File: config.mk
export PLATFORM = ihp-sg13g2
export DESIGN_NAME = counter_stream_encoder_flat
export DESIGN_NICKNAME = d
export VERILOG_FILES = /design/src/rtl/counter_stream_encoder_if.sv /design/src/rtl/counter_stream_encoder.sv /design/src/flat_wrapper.sv
export SDC_FILE = /design/constraint.sdc
export NUM_CORES = 1
export LEC_CHECK = 0
export ABC_AREA = 1
export ABC_CLOCK_PERIOD_IN_PS = 2900
export BUFFER_PORTS_ARGS = -buffer_cell sg13g2_buf_2
export CORE_UTILIZATION = 25
export CTS_BUF_LIST = sg13g2_buf_8
export CTS_CLUSTER_DIAMETER = 200
export DETAILED_ROUTE_END_ITERATION = 12
export REMOVE_ABC_BUFFERS = 1
export SYNTH_ARGS = -nofsm -noshare
export SYNTH_HDL_FRONTEND = slang
export SYNTH_SLANG_ARGS = --single-unit
File: constraint.sdc
create_clock -name CLK_24M -period 2.9 [get_ports CLK_24M]
set_input_delay 0.29 -clock CLK_24M [delete_from_list [all_inputs] [get_ports CLK_24M]]
set_output_delay 0.29 -clock CLK_24M [all_outputs]
set_load 0.02 [all_outputs]
File: src/rtl/counter_stream_encoder_if.sv
// counter_stream_encoder_if
// Sample stream handshake into the counter stream encoder.
//   sample_in    : signed 9-bit sample, two's complement
//   sample_valid : sample_in carries a sample this cycle
//   sample_ready : encoder accepts the sample this cycle
// master = sample producer, slave = encoder.
interface counter_stream_encoder_if;
  logic signed [8:0] sample_in;
  logic              sample_valid;
  logic              sample_ready;

  modport master (
    output sample_in,
    output sample_valid,
    input  sample_ready
  );

  modport slave (
    input  sample_in,
    input  sample_valid,
    output sample_ready
  );
endinterface

File: src/rtl/counter_stream_encoder.sv
// counter_stream_encoder
// Turns one signed sample per frame (2^N_DIV cycles of CLK_24M) into a
// counter_p/counter_n pair whose difference is the running sum of the
// samples, so a receive integrator/decimator/double-difference chain
// reproduces the original sample stream.
// Ports:
//   CLK_24M      : system clock
//   reset        : asynchronous, active-low reset
//   enable       : run enable; all state holds while low
//   s_if         : sample stream (slave side: sample_in/valid in, ready out)
//   clear_flags  : synchronous clear of the sticky underrun flag
//   counter_p    : COMMON + accumulator, registered
//   counter_n    : COMMON, registered
//   frame_strobe : high in the cycle where the phase counter is 0
//   underrun     : sticky, a frame boundary found the buffer empty
module counter_stream_encoder #(
  parameter int          N_DIV  = 3,
  parameter logic [11:0] COMMON = 12'd1024
) (
  input  logic                            CLK_24M,
  input  logic                            reset,
  input  logic                            enable,
  counter_stream_encoder_if.slave         s_if,
  input  logic                            clear_flags,
  output logic [11:0]                     counter_p,
  output logic [11:0]                     counter_n,
  output logic                            frame_strobe,
  output logic                            underrun
);

  localparam logic [N_DIV-1:0] PHASE_LAST = {N_DIV{1'b1}};
  localparam logic [N_DIV-1:0] PHASE_ONE  = {{(N_DIV-1){1'b0}}, 1'b1};

  logic [N_DIV-1:0]  phase_r;
  logic signed [8:0] fifo_r [2];
  logic              rd_ptr_r;
  logic [1:0]        count_r;
  logic [11:0]       acc_r;
  logic [11:0]       counter_p_r;
  logic [11:0]       counter_n_r;
  logic              frame_strobe_r;
  logic              underrun_r;

  logic              sample_ready_s;
  logic              boundary_s;
  logic              push_s;
  logic              pop_s;
  logic              wr_ptr_s;
  logic signed [8:0] head_s;
  logic [11:0]       y_s;
  logic [1:0]        count_nxt_s;

  // Handshake, frame boundary detection and FIFO bookkeeping.
  always_comb begin
    sample_ready_s = 1'b0;
    boundary_s     = 1'b0;
    y_s            = 12'd0;
    count_nxt_s    = count_r;
    if (enable && (count_r < 2'd2)) begin
      sample_ready_s = 1'b1;
    end else begin
      sample_ready_s = 1'b0;
    end
    if (enable && (phase_r == PHASE_LAST)) begin
      boundary_s = 1'b1;
    end else begin
      boundary_s = 1'b0;
    end
    push_s   = s_if.sample_valid && sample_ready_s;
    pop_s    = boundary_s && (count_r != 2'd0);
    // With at most two entries the write slot is the read slot offset by count.
    wr_ptr_s = rd_ptr_r ^ count_r[0];
    head_s   = fifo_r[rd_ptr_r];
    if (pop_s) begin
      y_s = {{3{head_s[8]}}, head_s};
    end else begin
      y_s = 12'd0;
    end
    case ({push_s, pop_s})
      2'b10:   count_nxt_s = count_r + 2'd1;
      2'b01:   count_nxt_s = count_r - 2'd1;
      default: count_nxt_s = count_r;
    endcase
  end

  assign s_if.sample_ready = sample_ready_s;

  // Phase, FIFO, accumulator, output registers and sticky underrun flag.
  always_ff @(posedge CLK_24M or negedge reset) begin
    if (!reset) begin
      phase_r        <= {N_DIV{1'b0}};
      fifo_r[0]      <= 9'sd0;
      fifo_r[1]      <= 9'sd0;
      rd_ptr_r       <= 1'b0;
      count_r        <= 2'd0;
      acc_r          <= 12'd0;
      counter_p_r    <= COMMON;
      counter_n_r    <= COMMON;
      frame_strobe_r <= 1'b0;
      underrun_r     <= 1'b0;
    end else begin
      if (enable) begin
        phase_r <= phase_r + PHASE_ONE;
        if (push_s) begin
          fifo_r[wr_ptr_s] <= s_if.sample_in;
        end
        if (pop_s) begin
          rd_ptr_r <= ~rd_ptr_r;
        end
        count_r     <= count_nxt_s;
        // Wraps modulo 4096 on purpose: the receiver only sees differences.
        acc_r       <= acc_r + y_s;
        counter_p_r <= COMMON + acc_r;
        counter_n_r <= COMMON;
      end
      frame_strobe_r <= boundary_s;
      // Set takes priority over a coincident clear.
      if (boundary_s && (count_r == 2'd0)) begin
        underrun_r <= 1'b1;
      end else if (clear_flags) begin
        underrun_r <= 1'b0;
      end
    end
  end

  assign counter_p    = counter_p_r;
  assign counter_n    = counter_n_r;
  assign frame_strobe = frame_strobe_r;
  assign underrun     = underrun_r;

endmodule

File: src/flat_wrapper.sv
// flat-port wrapper written by rule: the top's interface ports become plain ports
module counter_stream_encoder_flat 
#(
  parameter int          N_DIV  = 3,
  parameter logic [11:0] COMMON = 12'd1024
)
  (CLK_24M, reset, enable, clear_flags, counter_p, counter_n, frame_strobe, underrun, s_if_sample_in, s_if_sample_valid, s_if_sample_ready);
  counter_stream_encoder_if s_if_i ();
  input  logic CLK_24M;
  input  logic reset;
  input  logic enable;
  input  logic clear_flags;
  output logic [11:0] counter_p;
  output logic [11:0] counter_n;
  output logic frame_strobe;
  output logic underrun;
  input wire logic [$bits(s_if_i.sample_in)-1:0] s_if_sample_in;
  input wire logic [$bits(s_if_i.sample_valid)-1:0] s_if_sample_valid;
  output wire logic [$bits(s_if_i.sample_ready)-1:0] s_if_sample_ready;
  assign s_if_i.sample_in = s_if_sample_in;
  assign s_if_i.sample_valid = s_if_sample_valid;
  assign s_if_sample_ready = s_if_i.sample_ready;
  counter_stream_encoder #(.N_DIV(N_DIV), .COMMON(COMMON)) u_core (.CLK_24M(CLK_24M), .reset(reset), .enable(enable), .s_if(s_if_i), .clear_flags(clear_flags), .counter_p(counter_p), .counter_n(counter_n), .frame_strobe(frame_strobe), .underrun(underrun));
endmodule
==> results.toml, run 1 <==
[drt]
drt_first_pass_iters = 4
drc = 0
wl_metal2_um = 3777
routed_wl_um = 6740
vias = 1675
wl_metal4_um = 21
ant_nets = 0
first_iter_violations = 60
avgViaCountPerCell = 5.438
metal3_length_um = 2940
wl_per_cell_um = 21.88

[logic_synthesis]
yosysTopAreaCell = "dfrbpq_1"
muxShareOfSynthArea_pct = 4.610
synth_cell_types = 22
synth_compound_area_share_pct = 8.047
netlist_area_sq_mm = 0.004329
syn_area_per_cell_sq_um = 16.91
synthSimpleGateAreaFrac_pct = 17.85
synth_xor_area_share_pct = 6.370
yosysTopAreaCellShare_pct = 56.58
synth_comb_area_leader = "simple AND/OR/NAND/NOR gates"
syn_inst = 256
ys_seq_elements = 50
yosysWarnings = 1
yosysSeqAreaShare_pct = 56.58
yosys-top-cells-area = "dfrbpq_1, nand2_1, mux2_1, a21oi_1, nor2_1"

[cells_and_area]
final_common_cell = "dfrbpq_1"
nets = 318
layout-drive-gt1-share_pct = 15.91
syn_to_final_growth_pct = 12.99
fillers = 1144
seq_area_sq_mm = 0.002449
layout_common_cells = "dfrbpq_1, inv_1, nand2_1, buf_2, nor2_1"
multi_input_area_sq_mm = 0.001597
antennaDiodeCount = 0
fin_util_pct = 29.05

[sta]
slew_headroom_pct = 87.20
fin_ws_ps = 940.9
slew_violations = 0
hold_violations = 0
layout_min_cycle_time_ps = 1959
max_freq_ghz = 0.5104
finalCritPeriodShare_pct = 67.56
worst_pin_slew_ps = 321.1
tns_ps = 0
drv_fanout = 0
fin_worst_skew_ps = 2.987
rsz0062_at_grt = "false"
setup_viol = 0

[placement]
place.gp.congestion = 0.4642
portBuffers = 28
dp_slack_ps = 813.2
dp_hpwl_um = 5343

[pwr]
finalPower_w = 0.002515
max-vdd-ir-drop_mv = 4.852
power.density_mw_per_mm2 = 514.1
leakage_nw = 766.7

[floorplan]
die-area_sq_mm = 0.02775
die_h_um = 166.6
die_w_um = 166.6
ios = 41
nWellTaps = 0
placeableCoreArea_sq_mm = 0.01684
row_count = 34
initial_core_util_pct = 25.71

[global_routing]
globalRouteTotalUtil_pct = 3.501
grt-ovfl-total = 0
grt_pass1_vias = 1803
grt_max_degree = 9
grt_pass1_wl_um = 10980
antenna_found_initial = 0

[critical_path]
crit_arrival_ps = 2020
cp-start-kind = "register"
r2r-start = "u_core.rd_ptr_r"
critPathKind = "reg -> reg"
required_ps = 2960
cp_max_fo = 7
end_kind = "register"
critPathLaunch = "u_core.rd_ptr_r"

[run]
maxCapViolCount = 0

[hold_path]
holdCritStartpoint = "clear_flags"
holdCritPathClass = "in -> reg"

[clock_network]
cts_tree = "built"
cts_resized = 0
clkSinkCount = 50
ctsHoldBuffers = 0
post-cts-setup-buffers = 0
numCtsBuffers = 9
htreeDepth = 3
cts.path.max_buffers = 2
clk_pin_slew_ps = 30
clk_latency_ps = 180
clockRootBuffer = "buf_8"

[outcome]
status = "completed"
area by class of cell:
cell class | count | share of cell area [%]
Clock buffer | 9 | 4.340
Sequential cell | 50 | 50.07
Clock inverter | 6 | 0.6677
Multi-Input combinational cell | 161 | 32.64
Tie cell | 12 | 1.780
Inverter | 25 | 2.782
Timing Repair Buffer | 45 | 7.715
metrics by stage:
stage               hold WS, ps  instance area [sq um]  std cells
floorplan                 265.8                   4269        248
global placement          277.3                   4647        293
detailed placement        282.5                   4647        293
CTS                       252.5                   4892        308
global route              256.3                   4892        308
finish                    255.7                   4892        308
state kept, by name (all words and copies together), names as in the netlist:
name and count:
u_core.phase_r 3, u_core.rd_ptr_r 1, u_core.fifo_r 18, u_core.acc_r 12
u_core.count_r 2, u_core.counter_p 12, u_core.underrun 1, u_core.frame_strobe 1
synth_stat cells:
| cell | instances |
|---|---|
| dfrbpq_1 | 50 |
| nand2_1 | 30 |
| inv_1 | 25 |
| nor2_1 | 25 |
| a21oi_1 | 21 |
| buf_1 | 17 |
| o21ai_1 | 16 |
| nor2b_1 | 12 |
| xnor2_1 | 12 |
| mux2_1 | 11 |
| nand2_2 | 10 |
| nand3_1 | 9 |
| xor2_1 | 7 |
| nand2b_1 | 3 |
| a21o_1 | 1 |
| buf_2 | 1 |
| nand4_1 | 1 |
| nor2_2 | 1 |
| nor3_1 | 1 |
| nor3_2 | 1 |
| tiehi | 1 |
| tielo | 1 |
logic make-up (layout without fill, tap and decap cells):
family	count (synthesis)	after routing
simple gates	93	93
other cells	2	12
xor+xnor	19	19
compound gates	38	38
buf+inv	43	85
flops	50	50
mux	11	11
where the power goes:
group	internal, W	switching, W
Combinational	0.000280	0.000341
Clock	0.000234	0.000171
Sequential	0.00137	0.000116
Total	0.00189	0.000628
critical path, cell delays in order (launching register included):
cell      delay (ps)
dfrbpq_1         240
inv_1            140
o21ai_1          170
nand3_1          180
o21ai_1          190
nand2_1          100
nand2_2           60
nand2_2           50
nand2_2           50
nand2_2           50
nand2_2           40
nand2_2           50
nand3_1           60
nand3_1          130
nand2_2           60
nand4_1          120
nand2_1           60
nand2_1           50
nand2_1           30
worst paths after layout:
check / end / slack (ps) / cells after the start
worst max-delay path: u_core.acc_r[11] / 940 / 18
worst min-delay path: u_core.underrun / 260 / 2
worst max register to register: u_core.acc_r[11] / 940 / 18
worst min register to register: u_core.phase_r[0] / 290 / 1
max in group asynchronous: u_core.acc_r[2] / 1910 / 4
min in group asynchronous: u_core.counter_p[9] / 310 / 1
routing by layer:
layer	track usage, %	vias to the layer above	part of all wire, %
Metal5	0	-	0
Metal4	0	0	0.31
Metal3	5.320	8	44
Metal2	9.134	734	56
Metal1	-	933	-
Power figures use the tool's default switching activity.
==> run 2: changes to the inputs <==
Settings changed: ABC_CLOCK_PERIOD_IN_PS 2900 to 1900.
Clock period 2.9 ns to 1.9 ns, I/O delays scaled along.
==> results.toml, run 2 (synthesis results as in run 1) <==
[pwr]
p_sw_w = 0.0009517
max-vdd-ir-drop_mv = 7.346
p_comb_share_pct = 25.0
clkPwrFrac_pct = 16.0
leakage_nw = 759.5
power.density_mw_per_mm2 = 775.1
power.internal_w = 0.002905
switching_share_pct = 24.67
seqPwrFrac_pct = 59.0

[placement]
place_area_sq_mm = 0.004668
portBuffers = 28
place.gp.congestion = 0.4676
dp_hpwl_um = 5372

[clock_network]
cts.path.max_buffers = 2
clkSinkCount = 50
htreeDepth = 3
cts_tree = "built"
clk_pin_slew_ps = 30
ctsHoldBuffers = 0
clk_latency_ps = 180
numCtsBuffers = 9
clockRootBuffer = "buf_8"

[floorplan]
nWellTaps = 0
ios = 41
placeableCoreArea_sq_mm = 0.01684
die-area_sq_mm = 0.02775
row_count = 34
die_h_um = 166.6
initial_core_util_pct = 25.71
die_w_um = 166.6

[sta]
fin_worst_skew_ps = 3.434
slew_headroom_pct = 88.72
tns_ps = 0
hold_violations = 0
finalCritPeriodShare_pct = 90.23
max_freq_ghz = 0.5833
slew_violations = 0
layout_min_cycle_time_ps = 1714
drv_fanout = 0
setup_viol = 0
worst_pin_slew_ps = 282.9

[hold_path]
whs_endpoint = "u_core.underrun"
holdCritStartpoint = "clear_flags"
holdCritPathClass = "in -> reg"
hold_path_depth = 2

[global_routing]
globalRouteTotalUtil_pct = 3.409
grt_max_degree = 9
grt_pass1_wl_um = 10750
antenna_found_initial = 0
grt-ovfl-total = 0
grt_pass1_vias = 1869

[drt]
vias = 1702
routed_wl_um = 6700
first_iter_violations = 42
ant_nets = 0
wl_per_cell_um = 21.14
drt_first_pass_iters = 4
avgViaCountPerCell = 5.369
drc = 0

[cells_and_area]
largest_reg_flops = 18
stdcell_area_sq_mm = 0.004977
layout-drive-gt1-share_pct = 17.98
antennaDiodeCount = 0
layout_common_cells = "dfrbpq_1, inv_1, buf_2, nand2_1, nor2_1"
syn_to_final_growth_pct = 14.96
top_register = "u_core.fifo_r"
fillers = 1150
final_common_cell = "dfrbpq_1"
nets = 327

[critical_path]
cp_max_fo = 5
cp-start-kind = "register"
worstReg2RegEnd = "u_core.acc_r[10]"
critPathKind = "reg -> reg"
end_kind = "register"
r2r_setup_slack_ps = 190
ff2ff_path_depth = 18
crit_arrival_ps = 1770
required_ps = 1950
r2r-start = "u_core.rd_ptr_r"

[outcome]
status = "completed"

[run]
maxCapViolCount = 0
run 2: cell count changes in the layout (fill, tap and decap cells not counted), moves of 2 or more:
| cell | change |
|---|---|
| nor2b_1 | -2 |
| buf_1 | +7 |
| dfrbpq_2 | +3 |
| nor2b_2 | +2 |
| dfrbpq_1 | -3 |
| buf_2 | +2 |
run 2: routing by layer:
layer   vias to the layer above  global-route usage (%)  wire, um
Metal1                      951                       -         -
Metal2                      739                   8.316      3586
Metal4                        0                       0        41
Metal5                        -                       0         0
Metal3                       12                   5.617      3072
run 2: worst max-delay path, cell delays in order, from the launching register on:
cell	delay, ps
dfrbpq_2	210
inv_1	70
o21ai_1	140
nand3_1	130
o21ai_1	150
nand2_1	100
nand2_2	50
nand2_2	50
nand2_2	50
nand2_2	50
nand2_2	50
nand2_2	50
nand3_1	60
nand3_1	120
nand2_2	60
nand2_2	60
nor2_1	60
nor2_1	50
xnor2_1	90
run 2: worst max-delay path by stage:
stage	start	endpoint	slack (ps)	depth (start not counted)
finish	u_core.rd_ptr_r	u_core.acc_r[10]	190	18
global route	u_core.rd_ptr_r	u_core.acc_r[10]	-0.9	18
global placement	enable	u_core.acc_r[11]	120	20
CTS	u_core.phase_r[0]	u_core.acc_r[11]	100	20
floorplan	u_core.phase_r[0]	u_core.acc_r[10]	90	18
detailed placement	enable	u_core.acc_r[11]	60	21
run 2: cell type report:
| class | count | area [sq um] | share of cell area (%) |
|---|---|---|---|
| Sequential cell | 50 | 2455 | 49.33 |
| Multi-Input combinational cell | 161 | 1608 | 32.30 |
| Timing Repair Buffer | 54 | 446.3 | 8.968 |
| Clock buffer | 9 | 212.3 | 4.265 |
| Inverter | 25 | 136.1 | 2.734 |
| Tie cell | 12 | 87.09 | 1.750 |
| Clock inverter | 6 | 32.66 | 0.6562 |
run 2: power groups by stage:
stage | registers, W | clock network, W | logic [W]
global placement | 0.00228 | 0 | 0.000941
CTS | 0.00228 | 0.000631 | 0.000959
finish | 0.00228 | 0.000616 | 0.000965
global route | 0.00232 | 0.000669 | 0.00109
floorplan | 0.00231 | 0 | 0.000625
detailed placement | 0.00229 | 0 | 0.000952
run 2: metrics by stage:
| stage | utilization [%] | cells | power (W) | hold slack [ps] | setup slack, ps |
|---|---|---|---|---|---|
| floorplan | - | 248 | 0.002934 | 261.9 | 85.53 |
| global placement | 27.72 | 296 | 0.003225 | 277.1 | 118.3 |
| detailed placement | 27.72 | 296 | 0.003244 | 284.0 | 58.36 |
| CTS | 29.17 | 311 | 0.003870 | 151.0 | 95.17 |
| global route | 29.55 | 317 | 0.004078 | 150.0 | -0.9479 |
| finish | 29.55 | 317 | 0.003858 | 157.1 | 185.6 |
run 2: repair_timing:
item                                    CTS  global route
endpoints found under the setup margin    0             2
gates resized for setup                   0             8
setup buffers                             0             6
==> run 3: changes to the inputs <==
Settings changed: CELL_PAD_IN_SITES_DETAIL_PLACEMENT set to 0, CELL_PAD_IN_SITES_GLOBAL_PLACEMENT set to 1, PLACE_DENSITY_LB_ADDON set to 0.1.
==> results.toml, run 3 (synthesis results as in run 1) <==
[critical_path]
cp-start-kind = "register"
end_kind = "register"
cp_max_fo = 6
required_ps = 1960
critPathKind = "reg -> reg"
crit_arrival_ps = 1790

[sta]
layout_min_cycle_time_ps = 1734
setup_viol = 0
finalCritPeriodShare_pct = 91.25
fin_ws_ps = 166.3
rsz0062_at_grt = "true"
fin_worst_skew_ps = 3.208
worst_pin_slew_ps = 261.5
max_freq_ghz = 0.5768
hold_violations = 0
drv_fanout = 0
slew_violations = 0
slew_headroom_pct = 89.57

[pwr]
p_sw_w = 0.0009815
max-vdd-ir-drop_mv = 8.635
power.density_mw_per_mm2 = 773.6
clkPwrFrac_pct = 16.1
finalPower_w = 0.003906
p_comb_share_pct = 25.6
leakage_nw = 756.3
switching_share_pct = 25.13
seqPwrFrac_pct = 58.2
power.internal_w = 0.002924

[global_routing]
grt_pass1_wl_um = 12140
globalRouteTotalUtil_pct = 3.873
grt-ovfl-total = 0
antenna_found_initial = 0
grt_pass1_vias = 1989
grt_max_degree = 9

[cells_and_area]
layout-drive-gt1-share_pct = 18.10
multi_input_area_sq_mm = 0.001615
final_common_cell = "dfrbpq_1"
nets = 336
syn_to_final_growth_pct = 16.64
fillers = 1152
largest_reg_flops = 18
layout_common_cells = "dfrbpq_1, buf_1, inv_1, nand2_1, buf_2"
top_register = "u_core.fifo_r"
antennaDiodeCount = 0
seq_area_sq_mm = 0.002455

[drt]
metal3_length_um = 3657
wl_metal2_um = 3557
wl_per_cell_um = 22.19
first_iter_violations = 41
avgViaCountPerCell = 5.304
wl_metal4_um = 21
vias = 1729
ant_nets = 0
drt_first_pass_iters = 4
routed_wl_um = 7235
drc = 0
top_layer = "Metal4"

[clock_network]
cts_tree = "built"
numCtsBuffers = 9
cts.path.max_buffers = 2
clkSinkCount = 50
htreeDepth = 3
ctsHoldBuffers = 0
clockRootBuffer = "buf_8"
clk_latency_ps = 170
clk_pin_slew_ps = 30

[floorplan]
die_h_um = 166.6
nWellTaps = 0
placeableCoreArea_sq_mm = 0.01684
die_w_um = 166.6
initial_core_util_pct = 25.71
die-area_sq_mm = 0.02775
ios = 41
row_count = 34

[placement]
dp_hpwl_um = 5619
dp_slack_ps = -4.755
place.gp.congestion = 0.4650
portBuffers = 28

[hold_path]
holdCritPathClass = "in -> reg"

[outcome]
status = "completed"

[run]
maxCapViolCount = 0
run 3: cell types whose count changed in the layout (fill, tap and decap cells not counted):
cell	change
buf_1	+10
nor2_1	-2
nor2_2	+2
buf_2	-1
inv_1	-1
inv_2	+1
run 3: metal layers:
| metal | global-route usage (%) | vias up |
|---|---|---|
| Metal2 | 8.889 | 754 |
| Metal4 | 0 | 0 |
| Metal5 | 0 | - |
| Metal3 | 6.804 | 5 |
| Metal1 | - | 970 |
run 3: path summary, 6_finish.rpt:
path / startpoint / end / slack (ps) / cells past startpoint
max: u_core.phase_r[0] / u_core.acc_r[11] / 170 / 19
min in group asynchronous: reset / u_core.counter_p[7] / 230 / 1
max in group asynchronous: reset / u_core.fifo_r[17] / 1130 / 3
min: clear_flags / u_core.underrun / 160 / 2
min reg2reg: u_core.fifo_r[15] / u_core.fifo_r[15] / 290 / 2
max reg2reg: u_core.phase_r[0] / u_core.acc_r[11] / 170 / 19
run 3: area by class of cell:
class | instances | share of cell area, %
Tie cell | 12 | 1.725
Sequential cell | 50 | 48.62
Multi-Input combinational cell | 161 | 31.98
Clock buffer | 9 | 4.204
Inverter | 25 | 2.731
Timing Repair Buffer | 63 | 10.10
Clock inverter | 6 | 0.6468
run 3: what timing repair did:
action                     in CTS  in global routing
setup endpoints to repair       0                  4
gates resized for setup         0                 10
setup buffers                   0                 12
run 3: critical path, stage by stage (launching register included):
cell,delay [ps]
dfrbpq_2,190
nand2_2,70
nor3_2,120
buf_1,150
a21oi_1,80
nor2b_1,100
nand2_1,80
nand2_2,50
nand2_2,50
nand2_2,40
nand2_2,50
nand2_2,40
nand2_2,50
nand3_1,50
nand3_1,140
nand2_2,60
nand4_1,130
nand2_1,60
nand2_1,50
nand2_1,30
run 3: per-stage QoR:
stage / cells / util [%] / TNS, ps / instance area [sq um] / hold WS [ps]
after floorplan: 248 / - / 0 / 4269 / 261.9
after global placement: 299 / 27.85 / 0 / 4690 / 278.1
after detailed placement: 299 / 27.85 / -4.755 / 4690 / 281.2
after CTS: 314 / 29.30 / 0 / 4935 / 155.3
after global routing: 326 / 29.98 / -93.04 / 5049 / 160.8
final: 326 / 29.98 / 0 / 5049 / 164.6
run 3: power by group through the flow:
| stage | registers, W | logic (W) | clock network, W |
|---|---|---|---|
| after floorplan | 0.00231 | 0.000625 | 0 |
| after global placement | 0.00229 | 0.000982 | 0 |
| after detailed placement | 0.00229 | 0.000976 | 0 |
| after CTS | 0.00228 | 0.000981 | 0.000659 |
| after global routing | 0.00232 | 0.00115 | 0.000695 |
| final | 0.00228 | 0.00100 | 0.000630 |
